File: config.mk
export PLATFORM = asap7
export DESIGN_NAME = mem_port_arbiter
export DESIGN_NICKNAME = d
export VERILOG_FILES = /design/src/rtl/mem_port_arbiter_pkg.sv /design/src/rtl/arb_starvation_select.sv /design/src/rtl/mem_port_arbiter.sv
export SDC_FILE = /design/constraint.sdc
export NUM_CORES = 1
export LEC_CHECK = 0
export BUFFER_PORTS_ARGS = -buffer_cell BUFx2_ASAP7_75t_R
export CORE_UTILIZATION = 47
export CORNER = TC
export DETAILED_ROUTE_END_ITERATION = 12
export PLACE_DENSITY_LB_ADDON = 0.12
export REMOVE_ABC_BUFFERS = 1
export SYNTH_ARGS = -nofsm -noshare
export SYNTH_HDL_FRONTEND = slang
export SYNTH_SLANG_ARGS = --single-unit
File: constraint.sdc
# times in ps, capacitances in fF
create_clock -name CLK -period 430 [get_ports CLK]
set_input_delay 107.5 -clock CLK [delete_from_list [all_inputs] [get_ports CLK]]
set_output_delay 107.5 -clock CLK [all_outputs]
set_load 1 [all_outputs]
File: src/rtl/mem_port_arbiter_pkg.sv
// Shared encodings and default widths for the IF/MEM memory-port arbiter.
package mem_port_arbiter_pkg;

  // Default bus widths and starvation limit.
  localparam int unsigned DefDataWidth = 32;
  localparam int unsigned DefAddrWidth = 32;
  localparam int unsigned DefMaxIfWait = 4;
  localparam int unsigned DefCntWidth  = 3;

  // FSM state encodings. These are plain constants so that legacy code can
  // still compare against them as bit patterns.
  localparam logic [1:0] ST_IDLE    = 2'd0;
  localparam logic [1:0] ST_BUSY_IF = 2'd1;
  localparam logic [1:0] ST_BUSY_D  = 2'd2;
  localparam logic [1:0] ST_RESP    = 2'd3;

  // Which requester the access that just finished belonged to.
  typedef enum logic [1:0] {
    SrvNone = 2'd0,
    SrvIf   = 2'd1,
    SrvD    = 2'd2
  } served_e;

  // Map a busy state onto the requester it is serving.
  function automatic served_e served_of(input logic [1:0] st);
    served_e id;
    id = SrvNone;
    if (st == ST_BUSY_IF) begin
      id = SrvIf;
    end else if (st == ST_BUSY_D) begin
      id = SrvD;
    end
    return id;
  endfunction

endpackage

File: src/rtl/arb_starvation_select.sv
// Grant selection between fetch and data requests. Data wins by default; a
// counter of data grants taken while fetch was waiting forces a fetch grant
// once it reaches MAX_IF_WAIT.
module arb_starvation_select
  import mem_port_arbiter_pkg::*;
#(
  parameter int unsigned MAX_IF_WAIT = DefMaxIfWait,
  parameter int unsigned CNT_WIDTH   = DefCntWidth
) (
  input  logic clk,
  input  logic rst,
  input  logic grant_en,
  input  logic if_req,
  input  logic d_req,
  output logic grant_if,
  output logic grant_d
);

  localparam logic [CNT_WIDTH-1:0] MaxCnt = CNT_WIDTH'(MAX_IF_WAIT);

  logic [CNT_WIDTH-1:0] count_q, count_d;

  // Pick a winner; only meaningful while the arbiter is idle.
  always_comb begin
    grant_if = 1'b0;
    grant_d  = 1'b0;
    if (grant_en) begin
      if (if_req && d_req) begin
        if (count_q == MaxCnt) begin
          grant_if = 1'b1;
        end else begin
          grant_d = 1'b1;
        end
      end else if (if_req) begin
        grant_if = 1'b1;
      end else if (d_req) begin
        grant_d = 1'b1;
      end
    end
  end

  // Count data grants that overtook a pending fetch; a fetch grant clears it.
  always_comb begin
    count_d = count_q;
    if (grant_if) begin
      count_d = '0;
    end else if (grant_d && if_req && (count_q != MaxCnt)) begin
      count_d = count_q + CNT_WIDTH'(1);
    end
  end

  // Starvation counter register.
  always_ff @(posedge clk or posedge rst) begin
    if (rst) begin
      count_q <= '0;
    end else begin
      count_q <= count_d;
    end
  end

endmodule

File: src/rtl/mem_port_arbiter.sv
// Shares one memory port between the instruction-fetch and data-memory
// stages. One access at a time: IDLE grants, BUSY_x waits for the memory,
// RESP releases the stall of the served requester for exactly one cycle.
module mem_port_arbiter
  import mem_port_arbiter_pkg::*;
#(
  parameter int unsigned DATA_WIDTH  = DefDataWidth,
  parameter int unsigned ADDR_WIDTH  = DefAddrWidth,
  parameter int unsigned MAX_IF_WAIT = DefMaxIfWait,
  parameter int unsigned CNT_WIDTH   = DefCntWidth
) (
  input  logic                  CLK,
  input  logic                  RESET,
  input  logic                  IF_REQ,
  input  logic [ADDR_WIDTH-1:0] IF_ADDRESS,
  output logic [DATA_WIDTH-1:0] IF_READ_DATA,
  output logic                  IF_BUSYWAIT,
  input  logic                  D_READ,
  input  logic                  D_WRITE,
  input  logic [ADDR_WIDTH-1:0] D_ADDRESS,
  input  logic [DATA_WIDTH-1:0] D_WRITE_DATA,
  output logic [DATA_WIDTH-1:0] D_READ_DATA,
  output logic                  D_BUSYWAIT,
  output logic                  MEM_READ,
  output logic                  MEM_WRITE,
  output logic [ADDR_WIDTH-1:0] MEM_ADDRESS,
  output logic [DATA_WIDTH-1:0] MEM_WRITE_DATA,
  input  logic [DATA_WIDTH-1:0] MEM_READ_DATA,
  input  logic                  MEM_BUSYWAIT
);

  logic [1:0]            state_q, state_d;
  served_e               served_q, served_d;
  logic                  mem_read_q, mem_read_d;
  logic                  mem_write_q, mem_write_d;
  logic [ADDR_WIDTH-1:0] mem_addr_q, mem_addr_d;
  logic [DATA_WIDTH-1:0] mem_wdata_q, mem_wdata_d;
  logic [DATA_WIDTH-1:0] if_rdata_q, if_rdata_d;
  logic [DATA_WIDTH-1:0] d_rdata_q, d_rdata_d;

  logic d_req;
  logic grant_if, grant_d;

  assign d_req = D_READ | D_WRITE;

  arb_starvation_select #(
    .MAX_IF_WAIT(MAX_IF_WAIT),
    .CNT_WIDTH  (CNT_WIDTH)
  ) u_select (
    .clk     (CLK),
    .rst     (RESET),
    .grant_en(state_q == ST_IDLE),
    .if_req  (IF_REQ),
    .d_req   (d_req),
    .grant_if(grant_if),
    .grant_d (grant_d)
  );

  // Next-state and datapath: latch the winner's command, then wait for memory.
  always_comb begin
    state_d     = state_q;
    served_d    = served_q;
    mem_read_d  = mem_read_q;
    mem_write_d = mem_write_q;
    mem_addr_d  = mem_addr_q;
    mem_wdata_d = mem_wdata_q;
    if_rdata_d  = if_rdata_q;
    d_rdata_d   = d_rdata_q;

    case (state_q)
      ST_IDLE: begin
        if (grant_if) begin
          state_d     = ST_BUSY_IF;
          mem_addr_d  = IF_ADDRESS;
          mem_read_d  = 1'b1;
          mem_write_d = 1'b0;
        end else if (grant_d) begin
          state_d    = ST_BUSY_D;
          mem_addr_d = D_ADDRESS;
          // A simultaneous read and write is treated as a write.
          if (D_WRITE) begin
            mem_write_d = 1'b1;
            mem_read_d  = 1'b0;
            mem_wdata_d = D_WRITE_DATA;
          end else begin
            mem_read_d  = 1'b1;
            mem_write_d = 1'b0;
          end
        end
      end

      ST_BUSY_IF, ST_BUSY_D: begin
        if (!MEM_BUSYWAIT) begin
          if (state_q == ST_BUSY_IF) begin
            if_rdata_d = MEM_READ_DATA;
          end else if (mem_read_q) begin
            d_rdata_d = MEM_READ_DATA;
          end
          mem_read_d  = 1'b0;
          mem_write_d = 1'b0;
          served_d    = served_of(state_q);
          state_d     = ST_RESP;
        end
      end

      ST_RESP: begin
        state_d  = ST_IDLE;
        served_d = SrvNone;
      end

      default: begin
        state_d  = ST_IDLE;
        served_d = SrvNone;
      end
    endcase
  end

  // State and datapath registers; reset abandons any in-flight access.
  always_ff @(posedge CLK or posedge RESET) begin
    if (RESET) begin
      state_q     <= ST_IDLE;
      served_q    <= SrvNone;
      mem_read_q  <= 1'b0;
      mem_write_q <= 1'b0;
      mem_addr_q  <= '0;
      mem_wdata_q <= '0;
      if_rdata_q  <= '0;
      d_rdata_q   <= '0;
    end else begin
      state_q     <= state_d;
      served_q    <= served_d;
      mem_read_q  <= mem_read_d;
      mem_write_q <= mem_write_d;
      mem_addr_q  <= mem_addr_d;
      mem_wdata_q <= mem_wdata_d;
      if_rdata_q  <= if_rdata_d;
      d_rdata_q   <= d_rdata_d;
    end
  end

  assign MEM_READ       = mem_read_q;
  assign MEM_WRITE      = mem_write_q;
  assign MEM_ADDRESS    = mem_addr_q;
  assign MEM_WRITE_DATA = mem_wdata_q;
  assign IF_READ_DATA   = if_rdata_q;
  assign D_READ_DATA    = d_rdata_q;

  // Stall every requester except the one being released this cycle.
  assign IF_BUSYWAIT = IF_REQ & ~((state_q == ST_RESP) && (served_q == SrvIf));
  assign D_BUSYWAIT  = d_req & ~((state_q == ST_RESP) && (served_q == SrvD));

endmodule
-- Yosys cells after proc, flatten, opt, wreduce, memory -nomap -nowiden
Index checks and enable logic that the tools add are counted.
- add/subtract/negate cells: 1
- bitwise logic cells: 8
- eq/ne operators: 9
- reduce and logical (&&, ||, !) cells: 18
- multiplexer cells: 30
- operator list (operator ; number):
    2-to-1 mux 32 bit ; 2
    2-to-1 mux 1 bit ; 16
    2-to-1 mux 2 bit ; 6
    AND reduction 4 bit ; 2
    nonzero test 2 bit ; 4
    == test 2 bit, second input constant ; 3
    2-to-1 mux 3 bit ; 2
    inequality test 3 bit, second input constant ; 2
    one-hot mux 2 bit (3 select lines) ; 1
    AND reduction 2 bit ; 3
    AND reduction 3 bit ; 2
    logical AND 1 bit ; 5
    inverter 1 bit ; 5
    == test 2 x 1 -> 1 bit, second input constant ; 2
    one-hot mux 1 bit (2 select lines) ; 2
    one-hot mux 2 bit (2 select lines) ; 1
    adder 3 x 1 -> 3 bit, second input constant ; 1
    == test 3 bit, second input constant ; 1
    bitwise AND 1 bit ; 2
    logical NOT 2 bit ; 1
    inequality test 2 bit, second input constant ; 1
    OR reduction 2 bit ; 1
    OR 1 bit ; 1
- output and inout port bits: 132
- logic and storage cells: 75
- bits in registers: 137
- bits of input ports: 134

-- Logic depth before layout (Yosys ltp)
Gate-level depths: netlist of the first run.
- depth in word-level cells: 9
- depth in mapped cells: 7
- gate-level depth less buffers: 4

-- Cells and area by module
From an unflattened synthesis of the first run, not the netlist that was laid out.
- cells, all modules: 707
- area, all modules: 99.786 sq um
- modules (own cells, without submodules) (module ; area each (sq um) ; cells each ; seq. area each (sq um) ; times used):
    mem_port_arbiter ; 96.811 ; 683 ; 50.797 ; 1
    arb_starvation_select ; 2.974 ; 24 ; 1.137 ; 1

-- Worst setup path before layout of the first run
OpenSTA, ideal clock, no wires.
- path type: input to output
- start: in IF_REQ
- end: out IF_BUSYWAIT
- buffers on the path: 2
- arrival time: 203.8 ps
- stages: 3
- required time: 322.5 ps
- setup slack: 118.7 ps
- cell sequence: BUFx2 > BUFx2 > AND2x2
- longest elaborated chain between the ends: 1
- RTL lines (what ; RTL line ; text):
    start: declaration ; mem_port_arbiter.sv:14 ; input logic IF_REQ,
    bitwise AND 1 bit ; mem_port_arbiter.sv:149 ; assign IF_BUSYWAIT = IF_REQ & ~((state_q == ST_RESP) && (served_q == SrvIf));
    end: declaration ; mem_port_arbiter.sv:17 ; output logic IF_BUSYWAIT,
Every way passes these cells.

-- Final worst setup path of the first run
- start: reg state_q[0]
- end: out IF_BUSYWAIT
- longest elaborated chain between the ends: 4
- RTL lines (what ; RTL line ; text):
    start: declaration ; mem_port_arbiter.sv:32 ; logic [1:0] state_q, state_d;
    start signal: assignment ; mem_port_arbiter.sv:130 ; state_q <= state_d;
    == test 2 bit ; mem_port_arbiter.sv:149 ;
    logical AND 1 bit ; mem_port_arbiter.sv:149 ;
    inverter 1 bit ; mem_port_arbiter.sv:149 ;
    bitwise AND 1 bit ; mem_port_arbiter.sv:149 ;
Every way passes these cells.

==> impl_metrics.toml, run 1 <==
[placed_design]
hpwl_um = 1650
place.gp.congestion = 0.553
dp_slack_ps = 95.9
io_buffer_count = 265

[critical_path]
cpMaxStageDelayCell = "DFFASRHQNx1"
crit_chain = "OR4x1 > AND2x2 > BUFx2"
crit_arrival_ps = 269
max_stage_delay_ps = 92
crit_buf_inv = 1
worst-setup-path-type = "reg -> out"
cp.required_ps = 323
endpoint_kind = "output pin"
critPathMaxFanout = 10
crit_path_start_kind = "register"
path_delay_family = "flip-flops"

[timing]
max_slew_margin = 0.437
rsz0062_at_grt = "false"
slew_viol_final = 0
period_share = 0.876
max_slew.worst_pin.slew_ps = 180
setup_ws_ps = 53.4
hold_violations = 0
fin_skew_ps = 5.59
period_minus_slack_ps = 377
max_freq_mhz = 2660
setup_viol = 0

[logic_synthesis]
yosysMostFrequentCell = "INVx1"
synth_seq_area_share = 0.499
synth.avg_cell_area_um2 = 0.151
synth_top_area_share = 0.499
ys_top_cells_by_area = "DFFASRHQNx1, OA21x2, AO211x2"
syn-cell-area_um2 = 104
postSynthCellCount = 689
synth_common_cells = "INVx1, DFFASRHQNx1, OA21x2"
ys.flop_type = "DFFASRHQNx1"
synth_cell_type_count = 28
ys_ff_latch = 137
ys_async_sr_fraction = 1.00
yosys.area.top_type = "DFFASRHQNx1"
ys_warn_count = 1

[grt]
grt_pass1_wl_um = 3590
first_global_vias = 7193
overflow = 0
grt_max_degree = 65
gr-usage-all-layers = 0.0981

[routing]
drtIter0Drc = 152
wl_um = 2300
vias_per_cell = 6.32
drtPass1Iterations = 4
vias = 7558
wl_m3_um = 1030
top_layer = "M5"
remaining_drc_errors = 0
wl_per_cell_um = 1.92
wl_m2_um = 835
wl_m4_um = 276
ant_nets = 0

[floorplanning]
rows = 54
fp.dieH_um = 16.9
ioPinCount = 266
dieArea_um2 = 285
die_w_um = 16.9
start_util = 0.481
coreArea_um2 = 217

[pwr]
max-vdd-ir-drop_mv = 4.47
leakagePower_nw = 90.6
powerDensity_nw_per_um2 = 14800

[clocking]
h-tree-depth = 4
post-cts-setup-buffer-count = 0
clockBufferDepth = 2
cts-root-buf = "BUFx4"
cts.sinks = 137
cts_buffers = 17
clk_pin_slew_worst_paths_ps = 17
postCtsResizedCells = 0
postCtsHoldBufs = 0
cts_tree = "built"
clock_latency_ps = 83

[final_layout]
drive_above_1_share = 0.443
nNetsFinal = 1208
syn_to_final_growth_pct = 30.2
num_antenna_cells = 0
final_util = 0.626

[flow_run]
maxCapViolations = 0

[hold_path]
hp-class = "in -> async"

[status]
status = "completed"
-- path summary, 6_finish.rpt --
| path | start | depth (start not counted) | slack, ps | to |
|---|---|---|---|---|
| max | state_q[0] | 3 | 53 | IF_BUSYWAIT |
| min | RESET | 2 | 32 | D_READ_DATA[12] |
| max reg2reg | u_select.count_q[0] | 6 | 111 | MEM_WRITE_DATA[18] |
| min reg2reg | MEM_WRITE | 1 | 56 | MEM_WRITE |
| max in group asynchronous | RESET | 3 | 270 | IF_READ_DATA[15] |
| min in group CLK | MEM_READ_DATA[2] | 2 | 46 | D_READ_DATA[2] |
-- cells by family (layout without fill, tap and decap cells) --
| kind of cell | count (synthesis) | after routing | share of synthesized area |
|---|---|---|---|
| simple gates | 151 | 151 | 0.134 |
| buf+inv | 220 | 482 | 0.118 |
| other cells | 1 | 137 | 0.000420 |
| compound gates | 180 | 180 | 0.249 |
| flops | 137 | 137 | 0.499 |
-- where the power goes --
part           switching, mW  internal (mW)  total (mW)
Combinational          0.418          0.434       0.852
Sequential             0.105          0.665       0.770
Clock                  0.172          0.206       0.378
-- flip-flops by register name (all words and copies together), names as in the netlist --
signal            flops
MEM_ADDRESS          32
MEM_READ              1
MEM_WRITE             1
IF_READ_DATA         32
served_q              2
D_READ_DATA          32
MEM_WRITE_DATA       32
u_select.count_q      3
state_q               2
-- per-layer routing --
metal	vias to the layer above	GRT usage
M1	2853	-
M2	4019	0.222
M3	518	0.177
M4	168	0.0472
M5	0	0.0423
M6	0	0
M7	-	0
-- stage by stage --
step	TNS (ps)	cell area (um2)	hold WS (ps)	power (mW)	instances
after floorplan	-11255	105	54.8	1.34	776
after global placement	0	129	56.5	1.63	1163
after detailed placement	0	129	56.8	1.63	1163
after CTS	0	136	38.6	2.01	1195
after global routing	0	136	32.5	2.08	1195
final	0	136	32.3	2.00	1195
-- cell type report --
class | count | area, um2
Fill cell | 1189 | 81.0
Clock buffer | 20 | 3.95
Timing Repair Buffer | 279 | 20.8
Sequential cell | 137 | 51.9
Clock inverter | 12 | 2.27
Tie cell | 137 | 5.99
Inverter | 171 | 7.54
Multi-Input combinational cell | 331 | 39.9
Tap cell | 108 | 3.15
-- placed cells by master, fill, tap and decap left out, types with 2 or more instances in the layout --
master        count
INVx1           169
BUFx2           265
AOI221x1         32
OR4x1             3
OAI21x1           2
DFFASRHQNx1     137
INVx5             3
NOR2x1           33
NAND2x1          36
BUFx6f            5
AND2x4            2
TIEHIx1         137
OR2x2            32
AND3x1            5
INVx4             3
OA21x2           98
OAI22x1           2
CKINVDCx5p33      5
AO211x2          32
NAND2x2           2
BUFx3             9
AO21x1           11
OR3x1             3
AND4x1           34
BUFx10           18
Note: power is estimated with default switching activity, not from simulation.
==> run 2: changes to the inputs <==
- SYNTH_HIERARCHICAL: default -> 1
- SYNTH_MINIMUM_KEEP_SIZE: default -> 0
==> run 2 against run 1 <==
Compared with the run above:
- via count increased by 5.5%
- global-route usage grew 0.74 points
- synthesized cell count rose by 2.6%
- non-clock buffer count grew 1
- clock skew shrank 1.1 ps
- first-iteration DRC count rose by 0.66%
- register-to-register slack got worse by 25 ps
- routed wire length up 4.1%
- cell count is 0.42% higher
==> impl_metrics.toml, run 2 <==
[status]
status = "completed"

[pwr]
max-vdd-ir-drop_mv = 4.55
total_power_mw = 1.98
seq_power_share = 0.378
pwr-share-clk = 0.181
powerDensity_nw_per_um2 = 15200
p_switching_uw = 691
p_int_mw = 1.29
swShare = 0.348
leakagePower_nw = 89.9
power_frac_comb = 0.441

[routing]
drtIter0Drc = 153
wl_um = 2390
wl_per_cell_um = 1.99
vias_per_cell = 6.65
drtPass1Iterations = 5
ant_nets = 0
wl_m2_um = 844
wl_m4_um = 278
remaining_drc_errors = 0
vias = 7975
wl_m3_um = 1110

[floorplanning]
coreArea_um2 = 208
rows = 53
ioPinCount = 266
fp.dieH_um = 16.6
die_w_um = 16.6
dieArea_um2 = 275
start_util = 0.480

[grt]
grt.m2_usage = 0.229
grtUsagem4 = 0.0501
overflow = 0
grt_pass1_wl_um = 3790
gr-usage-m3 = 0.195
grt_max_degree = 97
first_global_vias = 7493
top_usage_layer = "M2"
gr-usage-all-layers = 0.105

[hold_path]
hp-class = "in -> async"

[clocking]
clockBufferDepth = 2
clk_pin_slew_worst_paths_ps = 15
cts_tree = "built"
cts_buffers = 17
h-tree-depth = 4
clock_latency_ps = 82
cts.sinks = 137
postCtsHoldBufs = 0
post-cts-setup-buffer-count = 0
cts-root-buf = "BUFx4"
postCtsResizedCells = 0

[critical_path]
crit_arrival_ps = 302
r2r-start = "u_select/count_q[2]"
cp-startpoint = "state_q[0]"
r2r-end = "MEM_ADDRESS[20]"
r2r_slack_ps = 86
critPathMaxFanout = 42
cp.required_ps = 323
reg2reg_depth = 7
crit_path_start_kind = "register"
endpoint_kind = "output pin"
crit_path_end = "IF_BUSYWAIT"
worst-setup-path-type = "reg -> out"

[final_layout]
final_common_cell = "BUFx2"
syn_to_final_growth_pct = 30.5
final_cells = 1200
nNetsFinal = 1215
drive_above_1_share = 0.420
final_util = 0.626
num_antenna_cells = 0
most-common-layout-cells = "BUFx2, INVx1, DFFASRHQNx1, TIEHIx1, OA21x2"
num-fill-cells = 1200

[timing]
max_slew_margin = 0.391
setup_ws_ps = 20.6
rsz0062_at_grt = "false"
max_freq_mhz = 2440
hold_violations = 0
max_slew.worst_pin.slew_ps = 195
setup_viol = 0
period_share = 0.952
slew_viol_final = 0
period_minus_slack_ps = 409
fin_skew_ps = 4.49

[logic_synthesis]
ys_top_cells_by_area = "DFFASRHQNx1, OA21x2, INVx1"
synth_top_area_share = 0.520
ys_async_sr_fraction = 1.00
synth_seq_area_share = 0.520
syn-cell-area_um2 = 99.8
yosysMostFrequentCell = "INVx1"
yosys.area.top_type = "DFFASRHQNx1"
ys_warn_count = 33
synth_cell_type_count = 29
ys.flop_type = "DFFASRHQNx1"
synth_common_cells = "INVx1, DFFASRHQNx1, OA21x2"
postSynthCellCount = 707
ys_ff_latch = 137
synth.avg_cell_area_um2 = 0.141

[flow_run]
maxCapViolations = 0

[placed_design]
dp_slack_ps = 35.0
place.gp.congestion = 0.559
io_buffer_count = 265
hpwl_um = 1680
post-place-cells = 1168
[run 2: through the flow]
stage                     hold WS, ps  cell area (um2)  TNS (ps)
after global routing             26.0              130         0
after floorplan                  56.0              101    -23131
after detailed placement         58.0              125         0
final                            29.9              130         0
after global placement           57.5              125         0
after CTS                        27.3              130         0
[run 2: cell families after synthesis]
logic type | Yosys count | synth area share
other cells | 2 | 0.000877
buf+inv | 237 | 0.126
xor+xnor | 1 | 0.00161
compound gates | 179 | 0.194
simple gates | 151 | 0.157
flops | 137 | 0.520
[run 2: cell type report]
cell class                 instances  area (um2)  area share
tie                              137        5.99      0.0460
tap                              106        3.09      0.0237
clock inverter                    12        1.31      0.0101
clock buffer                      20        3.82      0.0293
sequential                       137        51.9       0.399
timing repair buffer             280        21.0       0.161
inverter                         177        7.81      0.0600
multi-input combinational        331        35.2       0.271
[run 2: routing by layer]
layer,share of wire,vias to the layer above
M7,0,-
M6,0,0
M5,0.067,0
M4,0.12,170
M3,0.46,591
M2,0.35,4219
M1,-,2995
[run 2: power groups by stage]
stage,sequential (mW),combinational [mW],clock (mW)
after floorplan,0.781,0.530,0
after global placement,0.755,0.876,0
after detailed placement,0.757,0.880,0
after CTS,0.750,0.882,0.364
after global routing,0.758,0.924,0.376
final,0.749,0.874,0.360
[run 2: worst min-delay path by stage]
| stage | cells after the start | to |
|---|---|---|
| after floorplan | 1 | MEM_ADDRESS[16] |
| after global placement | 1 | MEM_ADDRESS[25] |
| after detailed placement | 1 | MEM_ADDRESS[16] |
| after CTS | 2 | u_select/count_q[1] |
| after global routing | 2 | u_select/count_q[2] |
| final | 2 | u_select/count_q[2] |
[run 2: critical path, cell delays in order, from the launching register on]
cell and delay [ps]:
DFFASRHQNx1 69, BUFx3 59, OR4x1 48, AND2x2 20
BUFx2 20
==> run 3: changes to the inputs <==
- CORE_UTILIZATION: 47 -> 27
- REMOVE_ABC_BUFFERS: 1 -> default
==> run 3 against run 2 <==
Compared with the run above:
- critical path depth is the same
- global-route usage shrank 2.9 points
- core utilization shrank 26 points
- total power grew 1.8%
- first-iteration DRC count shrank 31%
- clock skew grew 0.69 ps
- worst setup slack gained 0.087 ps
- count of clock-buffer cells in the layout grew 8
- die area grew 64%
- routed wire length grew 19%
- critical path type unchanged
- largest power group unchanged
==> impl_metrics.toml, run 3 (synthesis results as in run 2) <==
[final_layout]
num-fill-cells = 1929
multi_input_comb_area_um2 = 35.2
final_cells = 1237
final_common_cell = "BUFx2"
nNetsFinal = 1218
most-common-layout-cells = "BUFx2, INVx1, DFFASRHQNx1, TIEHIx1, OA21x2"
seqCellArea_um2 = 51.9
drive_above_1_share = 0.421
num_antenna_cells = 0
syn_to_final_growth_pct = 31.8

[clocking]
clock_latency_ps = 85
post-cts-setup-buffer-count = 0
clk_pin_slew_worst_paths_ps = 15
cts_tree = "built"
cts.sinks = 137
postCtsHoldBufs = 0
h-tree-depth = 4
cts-root-buf = "BUFx4"
cts_buffers = 17
clockBufferDepth = 2
postCtsResizedCells = 0

[timing]
setup_ws_ps = 20.7
slew_viol_final = 0
setup_viol = 0
max_slew.worst_pin.slew_ps = 220
max_slew_margin = 0.314
timing.hold.ws_ps = 26.8
rsz0062_at_grt = "false"
period_minus_slack_ps = 409
fin_skew_ps = 5.18
period_share = 0.952
hold_violations = 0
max_freq_mhz = 2440
tns_ps = 0

[hold_path]
hp-class = "in -> async"

[pwr]
leakagePower_nw = 90.8
max-vdd-ir-drop_mv = 3.50
total_power_mw = 2.02
powerDensity_nw_per_um2 = 15400

[routing]
wl_per_cell_um = 2.30
wl_m2_um = 1090
drtIter0Drc = 106
wl_m4_um = 246
vias = 8089
wl_um = 2850
vias_per_cell = 6.54
remaining_drc_errors = 0
ant_nets = 0
drtPass1Iterations = 3
wl_m3_um = 1320

[grt]
gr-usage-all-layers = 0.0766
grt_pass1_wl_um = 4290
grt_max_degree = 80
first_global_vias = 7589
overflow = 0

[critical_path]
endpoint_kind = "output pin"
worst-setup-path-type = "reg -> out"
crit_arrival_ps = 302
crit_path_start_kind = "register"
cp.required_ps = 323
critPathMaxFanout = 41

[placed_design]
hpwl_um = 1970
post-place-cells = 1205
io_buffer_count = 265
place.gp.congestion = 0.534
dp_slack_ps = 32.3

[floorplanning]
dieArea_um2 = 450
ioPinCount = 266
die_w_um = 21.2
fp.dieH_um = 21.2
start_util = 0.275
rows = 70
coreArea_um2 = 362

[flow_run]
maxCapViolations = 0

[status]
status = "completed"
run 3: changes by cell type in the layout (fill, tap and decap cells not counted), sizes merged:
cell,change
BUF,+11
CKINVDC,-1
INV,-7
run 3: cell type report:
type / count / share of cell area
Clock inverter: 4 / 0.00233
Sequential cell: 137 / 0.395
Tap cell: 140 / 0.0310
Tie cell: 137 / 0.0456
Clock buffer: 28 / 0.0375
Timing Repair Buffer: 283 / 0.161
Inverter: 177 / 0.0594
Multi-Input combinational cell: 331 / 0.268
run 3: worst max-delay path, cell delays in order, from the launching register on:
cell         delay (ps)
DFFASRHQNx1          69
BUFx3                54
OR4x1                51
AND2x2               22
BUFx2                19
run 3: power breakdown:
part	internal (mW)	switching, mW
sequential	0.669	0.0789
combinational	0.430	0.458
clock	0.233	0.150
run 3: stage by stage:
stage | instance area, um2 | util
2_1_floorplan | 106 | -
3_3_place_gp | 126 | 0.349
3_5_place_dp | 126 | 0.349
4_1_cts | 132 | 0.363
5_1_grt | 132 | 0.363
6_report | 132 | 0.363
run 3: path summary, 6_finish.rpt:
| path | cells past startpoint | endpoint | slack [ps] | start |
|---|---|---|---|---|
| hold / removal | 2 | u_select/count_q[2] | 27 | RESET |
| setup reg to reg | 6 | MEM_WRITE_DATA[8] | 89 | state_q[0] |
| hold reg to reg | 1 | MEM_ADDRESS[3] | 57 | MEM_ADDRESS[3] |
| min in group CLK | 3 | MEM_READ | 55 | D_WRITE |
| max in group asynchronous | 3 | D_READ_DATA[31] | 262 | RESET |
| setup / recovery | 4 | D_BUSYWAIT | 21 | state_q[1] |
run 3: routing by layer:
metal,vias up,track usage,part of all wire
M5,0,0.0355,0.068
M2,4445,0.162,0.38
M3,461,0.145,0.46
M1,3001,-,-
M7,-,0,0
M6,0,0,0
M4,182,0.0362,0.086
